## config.mk

```make
export PLATFORM = asap7
export DESIGN_NAME = scan_sel_ctrl_flat
export DESIGN_NICKNAME = d
export VERILOG_FILES = /design/src/rtl/scan_sel_ctrl_pkg.sv /design/src/rtl/scan_sel_ctrl_if.sv /design/src/rtl/scan_sel_ctrl_next_sel.sv /design/src/rtl/scan_sel_ctrl.sv /design/src/flat_wrapper.sv
export SDC_FILE = /design/constraint.sdc
export NUM_CORES = 1
export LEC_CHECK = 0
export BUFFER_PORTS_ARGS = -buffer_cell BUFx4_ASAP7_75t_R
export CAP_MARGIN = 20
export CORE_UTILIZATION = 25
export CORNER = BC
export CTS_CLUSTER_SIZE = 10
export DETAILED_ROUTE_END_ITERATION = 8
export PLACE_DENSITY = 0.52
export SLEW_MARGIN = 10
export SYNTH_ARGS = -nofsm -noshare
export SYNTH_HDL_FRONTEND = slang
export SYNTH_SLANG_ARGS = --single-unit
```

## constraint.sdc

```tcl
# times in ps, capacitances in fF
create_clock -name clk -period 260 [get_ports clk]
set_clock_uncertainty 5 [all_clocks]
set_input_delay 52 -clock clk [delete_from_list [all_inputs] [get_ports clk]]
set_output_delay 52 -clock clk [all_outputs]
set_load 1 [all_outputs]
```

## src/rtl/scan_sel_ctrl_pkg.sv

```systemverilog
// Shared constants and FSM state encoding for the scan channel selector.
package scan_sel_ctrl_pkg;

  localparam int NUM_CH = 8;
  localparam int SEL_W  = 3;

  typedef enum logic [1:0] {
    ST_IDLE = 2'd0,
    ST_SCAN = 2'd1,
    ST_DONE = 2'd2
  } state_e;

endpackage

```

## src/rtl/scan_sel_ctrl_if.sv

```systemverilog
// Control/status bundle between a scan requester and scan_sel_ctrl.
interface scan_sel_ctrl_if #(parameter int DWELL_W = 8);
  import scan_sel_ctrl_pkg::*;

  logic               start;
  logic               stop;
  logic               cont;
  logic [DWELL_W-1:0] dwell;
  logic [NUM_CH-1:0]  mask;
  logic [SEL_W-1:0]   sel;
  logic               sel_valid;
  logic               busy;
  logic               done;

  modport master (
    output start, stop, cont, dwell, mask,
    input  sel, sel_valid, busy, done
  );

  modport slave (
    input  start, stop, cont, dwell, mask,
    output sel, sel_valid, busy, done
  );

endinterface

```

## src/rtl/scan_sel_ctrl_next_sel.sv

```systemverilog
// Finds the next enabled channel above cur, and the lowest enabled channel.
module scan_next_sel
  import scan_sel_ctrl_pkg::*;
(
  input  logic [NUM_CH-1:0] mask,
  input  logic [SEL_W-1:0]  cur,
  output logic [SEL_W-1:0]  next,
  output logic              wrap,
  output logic [SEL_W-1:0]  first
);

  always_comb begin
    first = '0;
    for (int i = NUM_CH - 1; i >= 0; i--) begin
      if (mask[i]) first = SEL_W'(i);
    end
  end

  // Walk downward so the lowest qualifying channel is the last one assigned.
  always_comb begin
    next = first;
    wrap = 1'b1;
    for (int i = NUM_CH - 1; i >= 0; i--) begin
      if (mask[i] && (i > int'(cur))) begin
        next = SEL_W'(i);
        wrap = 1'b0;
      end
    end
  end

endmodule

```

## src/rtl/scan_sel_ctrl.sv

```systemverilog
// Round-robin scan selector: steps sel through enabled channels, holding each
// for an effective dwell of max(dwell,1) cycles, one-shot or continuous.
//   state   | meaning
//   IDLE    | waiting for an accepted start, all outputs low
//   SCAN    | sel holds an enabled channel, dwell counter running
//   DONE    | one-shot pass finished, done high for one cycle
module scan_sel_ctrl
  import scan_sel_ctrl_pkg::*;
#(
  parameter int DWELL_W = 8
) (
  input logic            clk,
  input logic            rst,
  scan_sel_ctrl_if.slave bus
);

  state_e             state_q, state_d;
  logic [SEL_W-1:0]   sel_q, sel_d;
  logic               sel_valid_q, sel_valid_d;
  logic               busy_q, busy_d;
  logic               done_q, done_d;
  logic [DWELL_W-1:0] cnt_q, cnt_d;
  logic [DWELL_W-1:0] dwell_q, dwell_d;
  logic [NUM_CH-1:0]  mask_q, mask_d;
  logic               cont_q, cont_d;

  logic [NUM_CH-1:0]  scan_mask;
  logic [SEL_W-1:0]   next_sel;
  logic [SEL_W-1:0]   first_sel;
  logic               wrap;
  logic [DWELL_W-1:0] eff_dwell;
  logic               start_ok;

  // In IDLE the finder looks at the live mask so the first channel is ready
  // on the accepting edge; afterwards only the latched mask matters.
  assign scan_mask = (state_q == ST_IDLE) ? bus.mask : mask_q;
  assign eff_dwell = (bus.dwell == '0) ? DWELL_W'(1) : bus.dwell;
  assign start_ok  = bus.start && !bus.stop && (bus.mask != '0);

  scan_next_sel u_next_sel (
    .mask  (scan_mask),
    .cur   (sel_q),
    .next  (next_sel),
    .wrap  (wrap),
    .first (first_sel)
  );

  always_ff @(posedge clk) begin
    if (rst) begin
      state_q     <= ST_IDLE;
      sel_q       <= '0;
      sel_valid_q <= 1'b0;
      busy_q      <= 1'b0;
      done_q      <= 1'b0;
      cnt_q       <= '0;
      dwell_q     <= '0;
      mask_q      <= '0;
      cont_q      <= 1'b0;
    end else begin
      state_q     <= state_d;
      sel_q       <= sel_d;
      sel_valid_q <= sel_valid_d;
      busy_q      <= busy_d;
      done_q      <= done_d;
      cnt_q       <= cnt_d;
      dwell_q     <= dwell_d;
      mask_q      <= mask_d;
      cont_q      <= cont_d;
    end
  end

  always_comb begin
    state_d     = state_q;
    sel_d       = sel_q;
    sel_valid_d = sel_valid_q;
    busy_d      = busy_q;
    done_d      = 1'b0;
    cnt_d       = cnt_q;
    dwell_d     = dwell_q;
    mask_d      = mask_q;
    cont_d      = cont_q;

    case (state_q)
      ST_IDLE: begin
        sel_d       = '0;
        sel_valid_d = 1'b0;
        busy_d      = 1'b0;
        if (start_ok) begin
          state_d     = ST_SCAN;
          mask_d      = bus.mask;
          dwell_d     = eff_dwell;
          cont_d      = bus.cont;
          cnt_d       = eff_dwell;
          sel_d       = first_sel;
          sel_valid_d = 1'b1;
          busy_d      = 1'b1;
        end
      end

      ST_SCAN: begin
        if (bus.stop) begin
          state_d     = ST_IDLE;
          sel_d       = '0;
          sel_valid_d = 1'b0;
          busy_d      = 1'b0;
          cnt_d       = '0;
        end else if (cnt_q == DWELL_W'(1)) begin
          if (wrap && !cont_q) begin
            state_d     = ST_DONE;
            done_d      = 1'b1;
            sel_d       = '0;
            sel_valid_d = 1'b0;
            busy_d      = 1'b0;
            cnt_d       = '0;
          end else begin
            sel_d = next_sel;
            cnt_d = dwell_q;
          end
        end else begin
          cnt_d = cnt_q - DWELL_W'(1);
        end
      end

      ST_DONE: begin
        state_d     = ST_IDLE;
        sel_d       = '0;
        sel_valid_d = 1'b0;
        busy_d      = 1'b0;
      end

      default: begin
        state_d     = ST_IDLE;
        sel_d       = '0;
        sel_valid_d = 1'b0;
        busy_d      = 1'b0;
        cnt_d       = '0;
      end
    endcase
  end

  assign bus.sel       = sel_q;
  assign bus.sel_valid = sel_valid_q;
  assign bus.busy      = busy_q;
  assign bus.done      = done_q;

endmodule

```

## src/flat_wrapper.sv

```systemverilog
// flat-port wrapper written by rule: the top's interface ports become plain ports
module scan_sel_ctrl_flat import scan_sel_ctrl_pkg::*;
#(
  parameter int DWELL_W = 8
)
  (clk, rst, bus_start, bus_stop, bus_cont, bus_dwell, bus_mask, bus_sel, bus_sel_valid, bus_busy, bus_done);
  scan_sel_ctrl_if #(.DWELL_W(DWELL_W)) bus_i ();
  input logic clk;
  input logic rst;
  input wire logic [$bits(bus_i.start)-1:0] bus_start;
  input wire logic [$bits(bus_i.stop)-1:0] bus_stop;
  input wire logic [$bits(bus_i.cont)-1:0] bus_cont;
  input wire logic [$bits(bus_i.dwell)-1:0] bus_dwell;
  input wire logic [$bits(bus_i.mask)-1:0] bus_mask;
  output wire logic [$bits(bus_i.sel)-1:0] bus_sel;
  output wire logic [$bits(bus_i.sel_valid)-1:0] bus_sel_valid;
  output wire logic [$bits(bus_i.busy)-1:0] bus_busy;
  output wire logic [$bits(bus_i.done)-1:0] bus_done;
  assign bus_i.start = bus_start;
  assign bus_i.stop = bus_stop;
  assign bus_i.cont = bus_cont;
  assign bus_i.dwell = bus_dwell;
  assign bus_i.mask = bus_mask;
  assign bus_sel = bus_i.sel;
  assign bus_sel_valid = bus_i.sel_valid;
  assign bus_busy = bus_i.busy;
  assign bus_done = bus_i.done;
  scan_sel_ctrl #(.DWELL_W(DWELL_W)) u_core (.clk(clk), .rst(rst), .bus(bus_i));
endmodule
```

==> results of run 1 <==
## flip-flops by register name, summed over array words and instances, names as in the netlist
name             flops
u_core.dwell_q       8
u_core.bus.sel       3
u_core.bus.done      1
u_core.state_q       2
u_core.cont_q        1
u_core.mask_q        8
u_core.bus.busy      1
u_core.cnt_q         8
## synthesized netlist by cell type (2+ instances only)
cell type	n	area (sq um)
AND4x1	7	0.714
AOI221x1	6	1.22
BUFx6f	2	0.292
BUFx12f	3	0.787
NAND2x1	23	2.01
OR5x1	2	0.233
OR2x2	5	0.437
OA211x2	23	2.68
AND3x1	7	0.612
OA21x2	18	1.84
AND2x2	2	0.175
BUFx2	10	0.729
DFFHQNx1	32	9.33
OR4x1	4	0.408
AND4x2	2	0.233
AND3x2	3	0.306
OR3x1	7	0.612
NAND2x2	2	0.292
INVx1	25	1.09
AOI21x1	13	1.52
XNOR2x2	3	0.481
AO21x1	8	0.700
AOI211x1	11	1.92
NOR2x1	9	0.787
AO221x1	2	0.292
OAI21x1	2	0.233
## cells by family after synthesis
kind of cell | count (synthesis) | synth area share
buffers and inverters | 41 | 0.0946
DFF | 32 | 0.295
xor gates and xnor gates | 4 | 0.0203
AOI/OAI and AO/OA | 89 | 0.359
and+or+nand+nor | 75 | 0.231
## routing by layer
metal  GRT usage  share of wire  up-vias
M7             0              0        -
M6             0              0        0
M5        0.0166          0.033        0
M4        0.0126          0.067       22
M3        0.0898           0.44      119
M2         0.125           0.45     1332
M1             -              -      934
## cell usage in the layout (no fill, tap or decap), types with 2 or more instances in the layout
cell type	count
AOI221x1	6
OAI21x1	2
AO221x1	2
BUFx4f	2
AO21x1	8
INVx1	25
NOR2x1	9
OR5x1	2
AND4x2	2
AOI21x1	13
BUFx4	31
AND3x1	7
BUFx6f	4
BUFx3	7
AOI211x1	11
OR2x2	5
AND4x1	7
AND2x2	2
XNOR2x2	3
OA211x2	23
OR4x1	4
OR3x1	7
NAND2x2	2
NAND2x1	23
AND3x2	3
OA21x2	18
DFFHQNx1	32
## power by group
part / total [mW] / leakage (nW) / internal [mW] / switching [mW]
Clock: 0.138 / 0.603 / 0.0665 / 0.0712
Combinational: 0.181 / 16.0 / 0.0931 / 0.0878
Sequential: 0.225 / 5.20 / 0.207 / 0.0181
## critical path: cells and delay by family, from the launching register on
kind            cells  cell delay [ps]
simple gates        3               68
compound gates      4               94
flops               1               40
buf+inv             1               20
## through the flow
step | setup WS [ps] | hold WS [ps] | instances | power (mW)
floorplan | 19.0 | 40.1 | 241 | 0.380
global route | 11.9 | 24.8 | 352 | 0.559
finish | 17.2 | 25.3 | 352 | 0.543
global placement | 11.6 | 42.1 | 344 | 0.412
detailed placement | 9.24 | 42.5 | 344 | 0.412
CTS | 20.7 | 25.0 | 352 | 0.545
## area by class of cell
type | instances | share of cell area
sequential | 32 | 0.254
clock inverter | 1 | 0.00198
inverter | 25 | 0.0297
tap | 82 | 0.0650
clock buffer | 7 | 0.0202
multi-input combinational | 168 | 0.525
timing repair buffer | 37 | 0.105
## final timing paths
check / endpoint
max: u_core.bus.sel[2]
min: u_core.state_q[0]
max reg2reg: u_core.bus.sel[2]
min reg2reg: u_core.bus.done
==> impl_metrics.py, run 1 <==
metrics = {
    "cells_and_area": {
        "final_util": 0.297,
        "drive_above_1_share": 0.407,
        "fillCellCount": 579,
        "design_area_sq_um": 36.8,
        "area_growth_pct": 16.3,
        "seq_area_sq_um": 9.33,
        "fin_nets": 290,
        "antenna_cells": 0,
        "multi_input_area_sq_um": 19.3,
    },
    "floorplanning": {
        "fp.coreArea_sq_um": 124,
        "rows": 41,
        "initial_core_util": 0.255,
        "die_x_um": 13.2,
        "fp.dieH_um": 13.2,
        "io_pins": 27,
        "die_area_sq_um": 175,
    },
    "clocking": {
        "clock_sinks": 32,
        "cts_tree": "built",
        "post-cts-setup-buffer-count": 0,
        "postCtsHoldBufs": 0,
        "numCtsBuffers": 5,
        "clockBufferDepth": 2,
        "root_buffer": "BUFx4",
        "h-tree-depth": 2,
        "cts-resized-gates": 0,
        "clk_latency_ps": 42,
        "clk_pin_slew_ps": 16,
    },
    "worst_hold_path": {
        "min_path_cells": 2,
        "hold_class": "primary input to flip-flop",
        "min_from": "rst",
    },
    "placed_design": {
        "dp_hpwl_um": 530,
        "gp_congestion": 0.538,
        "io_buffers": 26,
        "dpl_cell_area_sq_um": 36.0,
    },
    "critical_path": {
        "regToRegSetupSlack_ps": 17,
        "crit_type": "flip-flop to flip-flop",
        "end_kind": "flip-flop",
        "rr_worst_depth": 8,
        "crit_slowest_cell": "DFFHQNx1",
        "crit_chain": "BUFx6f > AND2x6 > AO21x2 > OA211x2 > OA31x2 > AND2x2 > AO221x1 > AND4x2",
        "critPathMaxStageDelay_ps": 40,
        "crit_arrival_ps": 271,
        "cp-start-kind": "flip-flop",
        "worstSetupStartpoint": "u_core.state_q[1]",
        "cp.required_ps": 288,
        "r2r_start": "u_core.state_q[1]",
        "crit_fanout": 16,
    },
    "power_and_ir_drop": {
        "ir_drop_mv": 4.03,
        "p_per_area_nw_per_um2": 14800,
        "p_leak_nw": 21.8,
    },
    "route": {
        "wl_um": 706,
        "ant_nets": 0,
        "vias": 2407,
        "drt_iter0_markers": 36,
        "wl_m4_um": 47,
        "via_per_inst": 6.84,
        "drc": 0,
        "wl_m2_um": 320,
        "dr.pass1.iters": 3,
        "wl_m3_um": 314,
        "wl_per_cell_um": 2.01,
    },
    "sta": {
        "fin_crit_sh": 0.934,
        "fmax_mhz": 4120,
        "finalSetupViolCount": 0,
        "relSlewSlack": 0.694,
        "rsz0062_at_grt": "false",
        "worst_pin_slew_ps": 98.1,
        "finalHoldViolCount": 0,
        "timing.final.max_slew_violations": 0,
        "period_needed_ps": 243,
        "tns_ps": 0,
    },
    "synth": {
        "netlist_area_sq_um": 31.6,
        "syn_inst": 241,
        "yosysWarnings": 1,
        "seq_area_frac_synth": 0.295,
        "synth_seq_cells": 32,
        "async_flop_share": 0,
        "ys_types": 36,
        "syn_nets": 262,
        "synth-main-ff-cell": "DFFHQNx1",
        "avgSynthCellArea_sq_um": 0.131,
    },
    "global_routing": {
        "overflow": 0,
        "grt_pass1_wl_um": 1110,
        "grt_pass1_vias": 2185,
        "grt.total_usage": 0.0497,
        "grt_max_degree": 26,
    },
    "run": {
        "drv_cap": 0,
    },
    "outcome": {
        "status": "complete, no violations",
    },
}
Power figures use the tool's default switching activity.
==> inputs of run 2 (changes only) <==
--- a/config.mk
+++ b/config.mk
@@ -11,7 +11,7 @@
 export CORNER = BC
 export CTS_CLUSTER_SIZE = 10
 export DETAILED_ROUTE_END_ITERATION = 8
-export PLACE_DENSITY = 0.52
+export PLACE_DENSITY = 0.53
 export SLEW_MARGIN = 10
 export SYNTH_ARGS = -nofsm -noshare
 export SYNTH_HDL_FRONTEND = slang
==> constraint.sdc (replaced) <==
# times in ps, capacitances in fF
create_clock -name clk -period 201 [get_ports clk]
set_clock_uncertainty 5 [all_clocks]
set_input_delay 40.2 -clock clk [delete_from_list [all_inputs] [get_ports clk]]
set_output_delay 40.2 -clock clk [all_outputs]
set_load 1 [all_outputs]
==> run 2 against run 1 <==
- the flow now finishes with violations (setup timing)
- final area increased by 15%
- critical path depth increased by 1
- combinational power increased by 66%
- largest cell class unchanged
==> impl_metrics.py, run 2 (synthesized netlist as in run 1, its figures left out) <==
metrics = {
    "placed_design": {
        "io_buffers": 26,
        "dpl_cell_area_sq_um": 40.0,
        "gp_congestion": 0.533,
        "dp_hpwl_um": 579,
    },
    "outcome": {
        "status": "complete, but fails checks",
        "violations": "setup timing",
    },
    "cells_and_area": {
        "final_cell_mix": "54 x BUFx3, 31 x BUFx4, 31 x DFFHQNx1, 25 x INVx1, 23 x OA211x2",
        "layout_commonest_cell": "BUFx3",
        "antenna_cells": 0,
        "top_regs": "u_core.cnt_q x8, u_core.dwell_q x8, u_core.mask_q x8",
        "fin_nets": 344,
        "area_growth_pct": 34.2,
        "design_area_sq_um": 42.4,
        "drive_above_1_share": 0.519,
    },
    "global_routing": {
        "grt.total_usage": 0.0524,
        "overflow": 0,
        "grt_pass1_wl_um": 1180,
        "grt_max_degree": 22,
        "grt_pass1_vias": 2391,
    },
    "route": {
        "via_per_inst": 6.40,
        "wl_m4_um": 51,
        "dr.pass1.iters": 4,
        "drc": 0,
        "wl_m2_um": 326,
        "ant_nets": 0,
        "wl_m3_um": 352,
        "wl_per_cell_um": 1.85,
        "wl_um": 753,
        "vias": 2598,
        "drt_iter0_markers": 48,
    },
    "clocking": {
        "clk_pin_slew_ps": 17,
        "root_buffer": "BUFx4",
        "h-tree-depth": 2,
        "numCtsBuffers": 5,
        "clockBufferDepth": 2,
        "clock_sinks": 32,
        "cts_tree": "built",
        "clk_latency_ps": 42,
    },
    "sta": {
        "finalSetupViolCount": 15,
        "fin_crit_sh": 1.16,
        "hold_slack_ps": 17.7,
        "fin_ws_ps": -31.3,
        "tns_ps": -400,
        "fmax_mhz": 4300,
        "timing.final.max_slew_violations": 0,
        "period_needed_ps": 232,
        "rsz0062_at_grt": "true",
        "finalHoldViolCount": 0,
        "relSlewSlack": 0.851,
        "worst_pin_slew_ps": 47.6,
    },
    "critical_path": {
        "crit_chain": "BUFx6f > AND3x2 > OA21x2 > OR5x1 > OA31x2 > BUFx3 > OAI21x1 > AO21x1 > AOI221x1",
        "end_kind": "flip-flop",
        "crit_fanout": 11,
        "critPathMaxStageDelay_ps": 47,
        "crit_type": "flip-flop to flip-flop",
        "cp-start-kind": "flip-flop",
        "crit_arrival_ps": 256,
        "crit_slowest_cell": "DFFHQNx1",
        "cp.required_ps": 225,
    },
    "power_and_ir_drop": {
        "p_per_area_nw_per_um2": 19300,
        "ir_drop_mv": 5.29,
        "p_leak_nw": 28.4,
    },
    "floorplanning": {
        "die_x_um": 13.2,
        "die_area_sq_um": 175,
        "fp.coreArea_sq_um": 124,
        "fp.dieH_um": 13.2,
        "rows": 41,
        "io_pins": 27,
        "initial_core_util": 0.255,
    },
    "worst_hold_path": {
        "hold_class": "primary input to flip-flop",
    },
    "run": {
        "drv_cap": 0,
    },
}
[run 2: changes by cell type in the layout (fill, tap and decap cells not counted), sizes merged]
cell  delta
BUF     +55
INV      -1
[run 2: critical path, delay by kind of cell (launching register included)]
family,cells,cell delay [ps]
buffers and inverters,2,37
AOI/OAI and AO/OA,5,84
and+or+nand+nor,2,42
DFF,1,47
[run 2: final cells by class]
| type | count | area [sq um] |
|---|---|---|
| clock buffer | 8 | 1.14 |
| fill | 603 | 81.3 |
| inverter | 25 | 1.09 |
| multi-input combinational | 168 | 19.5 |
| sequential | 32 | 9.35 |
| tap | 82 | 2.39 |
| timing repair buffer | 91 | 8.98 |
[run 2: final timing paths]
path	to	slack, ps	depth (start not counted)	startpoint
worst max-delay path	u_core.bus.sel[0]	-31	9	u_core.state_q[1]
worst min-delay path	u_core.cnt_q[7]	18	3	bus_dwell[7]
worst max register to register	u_core.bus.sel[0]	-31	9	u_core.state_q[1]
worst min register to register	u_core.bus.done	43	2	u_core.cont_q
[run 2: what timing repair did]
action | CTS | global route
gates resized for setup | 4 | 5
setup endpoints to repair | 16 | 17
gates cloned | 1 | 0
hold buffers | 0 | 0
pin swaps | 6 | 5
setup buffers | 3 | 5
[run 2: per-stage QoR]
step	util	std cells	total power, mW	setup WS, ps
global route	0.343	406	0.845	-34.6
CTS	0.337	401	0.816	-30.0
floorplan	-	241	0.493	-31.7
finish	0.343	406	0.819	-31.3
detailed placement	0.323	389	0.577	-34.5
global placement	0.323	389	0.576	-34.6
[run 2: routing by layer]
metal / GRT usage / part of all wire
M3: 0.102 / 0.47
M5: 0.0156 / 0.029
M7: 0 / 0
M2: 0.125 / 0.43
M4: 0.0133 / 0.068
M6: 0 / 0
[run 2: report_power, final]
part / switching [mW] / internal (mW)
logic: 0.134 / 0.167
clock network: 0.0918 / 0.144
registers: 0.0159 / 0.267
==> inputs of run 3 (changes only) <==
--- a/config.mk
+++ b/config.mk
@@ -7,6 +7,7 @@
 export LEC_CHECK = 0
 export BUFFER_PORTS_ARGS = -buffer_cell BUFx4_ASAP7_75t_R
 export CAP_MARGIN = 20
+export CORE_ASPECT_RATIO = 0.9
 export CORE_UTILIZATION = 25
 export CORNER = BC
 export CTS_CLUSTER_SIZE = 10
==> run 3 against run 2 <==
- the flow still finishes with violations (setup timing)
- first-iteration DRC count rose by 17%
- power fell by 7.7%
- final area fell by 2.6%
- hold slack got worse by 1.4 ps
- register-to-register slack got worse by 5 ps
- clock power fell by 24%
- critical path type unchanged
==> impl_metrics.py, run 3 (synthesized netlist as in run 1, its figures left out) <==
metrics = {
    "outcome": {
        "status": "complete, but fails checks",
        "violations": "setup timing",
    },
    "cells_and_area": {
        "stdcell_count": 397,
        "final_cell_mix": "52 x BUFx3, 31 x BUFx4, 31 x DFFHQNx1, 25 x INVx1, 23 x OA211x2",
        "top_regs": "u_core.cnt_q x8, u_core.dwell_q x8, u_core.mask_q x8",
        "final_util": 0.332,
        "drive_above_1_share": 0.505,
        "antenna_cells": 0,
        "fin_nets": 340,
        "area_growth_pct": 30.7,
        "layout_commonest_cell": "BUFx3",
    },
    "sta": {
        "finalSetupViolCount": 15,
        "worst_pin_slew_ps": 43.4,
        "hold_slack_ps": 16.2,
        "tns_ps": -400,
        "finalHoldViolCount": 0,
        "fmax_mhz": 4210,
        "timing.final.max_slew_violations": 0,
        "rsz0062_at_grt": "true",
        "fin_crit_sh": 1.18,
        "relSlewSlack": 0.864,
        "period_needed_ps": 238,
        "fin_ws_ps": -36.8,
    },
    "global_routing": {
        "overflow": 0,
        "grt_pass1_vias": 2381,
        "grt.total_usage": 0.0532,
        "grt_max_degree": 20,
        "grt_pass1_wl_um": 1200,
    },
    "worst_hold_path": {
        "hold_class": "primary input to flip-flop",
        "min_path_cells": 2,
        "hold_path_end": "u_core.cnt_q[0]",
        "min_from": "rst",
    },
    "clocking": {
        "clk_latency_ps": 41,
        "root_buffer": "BUFx4",
        "cts_tree": "built",
        "h-tree-depth": 2,
        "postCtsHoldBufs": 0,
        "numCtsBuffers": 5,
        "clockBufferDepth": 2,
        "clock_sinks": 32,
        "clk_pin_slew_ps": 15,
    },
    "critical_path": {
        "r2r_end": "u_core.bus.sel[0]",
        "crit_arrival_ps": 261,
        "crit_type": "flip-flop to flip-flop",
        "end_kind": "flip-flop",
        "crit_fanout": 6,
        "cp.required_ps": 224,
        "rr_worst_depth": 9,
        "cp-start-kind": "flip-flop",
        "regToRegSetupSlack_ps": -37,
        "r2r_start": "u_core.state_q[0]",
    },
    "route": {
        "drt_iter0_markers": 56,
        "wl_m2_um": 366,
        "drc": 0,
        "wl_per_cell_um": 1.88,
        "wl_m3_um": 310,
        "dr.pass1.iters": 5,
        "wl_m4_um": 54,
        "via_per_inst": 6.52,
        "wl_um": 748,
        "ant_nets": 0,
        "vias": 2589,
    },
    "power_and_ir_drop": {
        "p_leak_nw": 27.3,
        "p_per_area_nw_per_um2": 18300,
        "ir_drop_mv": 3.67,
    },
    "floorplanning": {
        "die_x_um": 13.9,
        "fp.dieH_um": 12.7,
        "fp.coreArea_sq_um": 125,
        "die_area_sq_um": 175,
        "initial_core_util": 0.254,
        "rows": 39,
        "io_pins": 27,
    },
    "placed_design": {
        "dpl.cell_count": 386,
        "io_buffers": 26,
        "dp_hpwl_um": 587,
        "place_ws_ps": -34.8,
        "gp_congestion": 0.531,
    },
    "run": {
        "drv_cap": 0,
    },
}
run 3: changes by cell type in the layout (fill, tap and decap cells not counted), sizes merged:
cell  previous run  this run
BUF             99        94
run 3: final cells by class:
cell class / instances / area (sq um)
Fill cell: 594 / 83.2
Multi-Input combinational cell: 168 / 19.3
Sequential cell: 32 / 9.35
Timing Repair Buffer: 87 / 8.44
Tap cell: 78 / 2.27
Inverter: 25 / 1.09
Clock buffer: 7 / 0.816
run 3: where the power goes:
part / internal, mW / leakage (nW) / total (mW) / switching, mW
logic: 0.160 / 21.4 / 0.291 / 0.131
clock network: 0.0992 / 0.652 / 0.180 / 0.0810
registers: 0.268 / 5.24 / 0.285 / 0.0173
run 3: per-stage QoR:
step | instance area (sq um) | total power [mW]
after floorplan | 31.7 | 0.493
after global placement | 40.1 | 0.579
after detailed placement | 40.1 | 0.580
after CTS | 40.9 | 0.757
after global routing | 41.3 | 0.778
final | 41.3 | 0.756
run 3: worst max path at each step:
| stage | from | to | slack, ps |
|---|---|---|---|
| 2_1_floorplan | u_core.state_q[0] | u_core.bus.sel[2] | -32 |
| 3_3_place_gp | u_core.state_q[0] | u_core.bus.sel[2] | -36 |
| 3_5_place_dp | bus_mask[1] | u_core.mask_q[7] | -35 |
| 4_1_cts | u_core.state_q[0] | u_core.bus.sel[0] | -33 |
| 5_1_grt | u_core.state_q[0] | u_core.bus.sel[0] | -40 |
| 6_report | u_core.state_q[0] | u_core.bus.sel[0] | -37 |
run 3: critical path, stage by stage (launching register included):
cell      delay [ps]
DFFHQNx2          51
BUFx6f            19
AOI21x1           10
AO21x1            20
BUFx3             15
OR4x1             23
AO32x1            26
AO221x1           23
AO21x1            17
AOI221x1          13
run 3: timing repair:
| action | CTS | global route |
|---|---|---|
| cloned | 1 | 0 |
| pin swaps | 0 | 2 |
| setup endpoints to repair | 15 | 19 |
| setup buffers | 0 | 3 |
| gates resized for setup | 0 | 1 |
run 3: per-layer routing:
metal | track usage | share of wire | vias to the layer above
M1 | - | - | 1033
M6 | 0 | 0 | 0
M7 | 0 | 0 | -
M4 | 0.0117 | 0.072 | 16
M5 | 0.0145 | 0.023 | 0
M3 | 0.0914 | 0.41 | 118
M2 | 0.143 | 0.49 | 1422
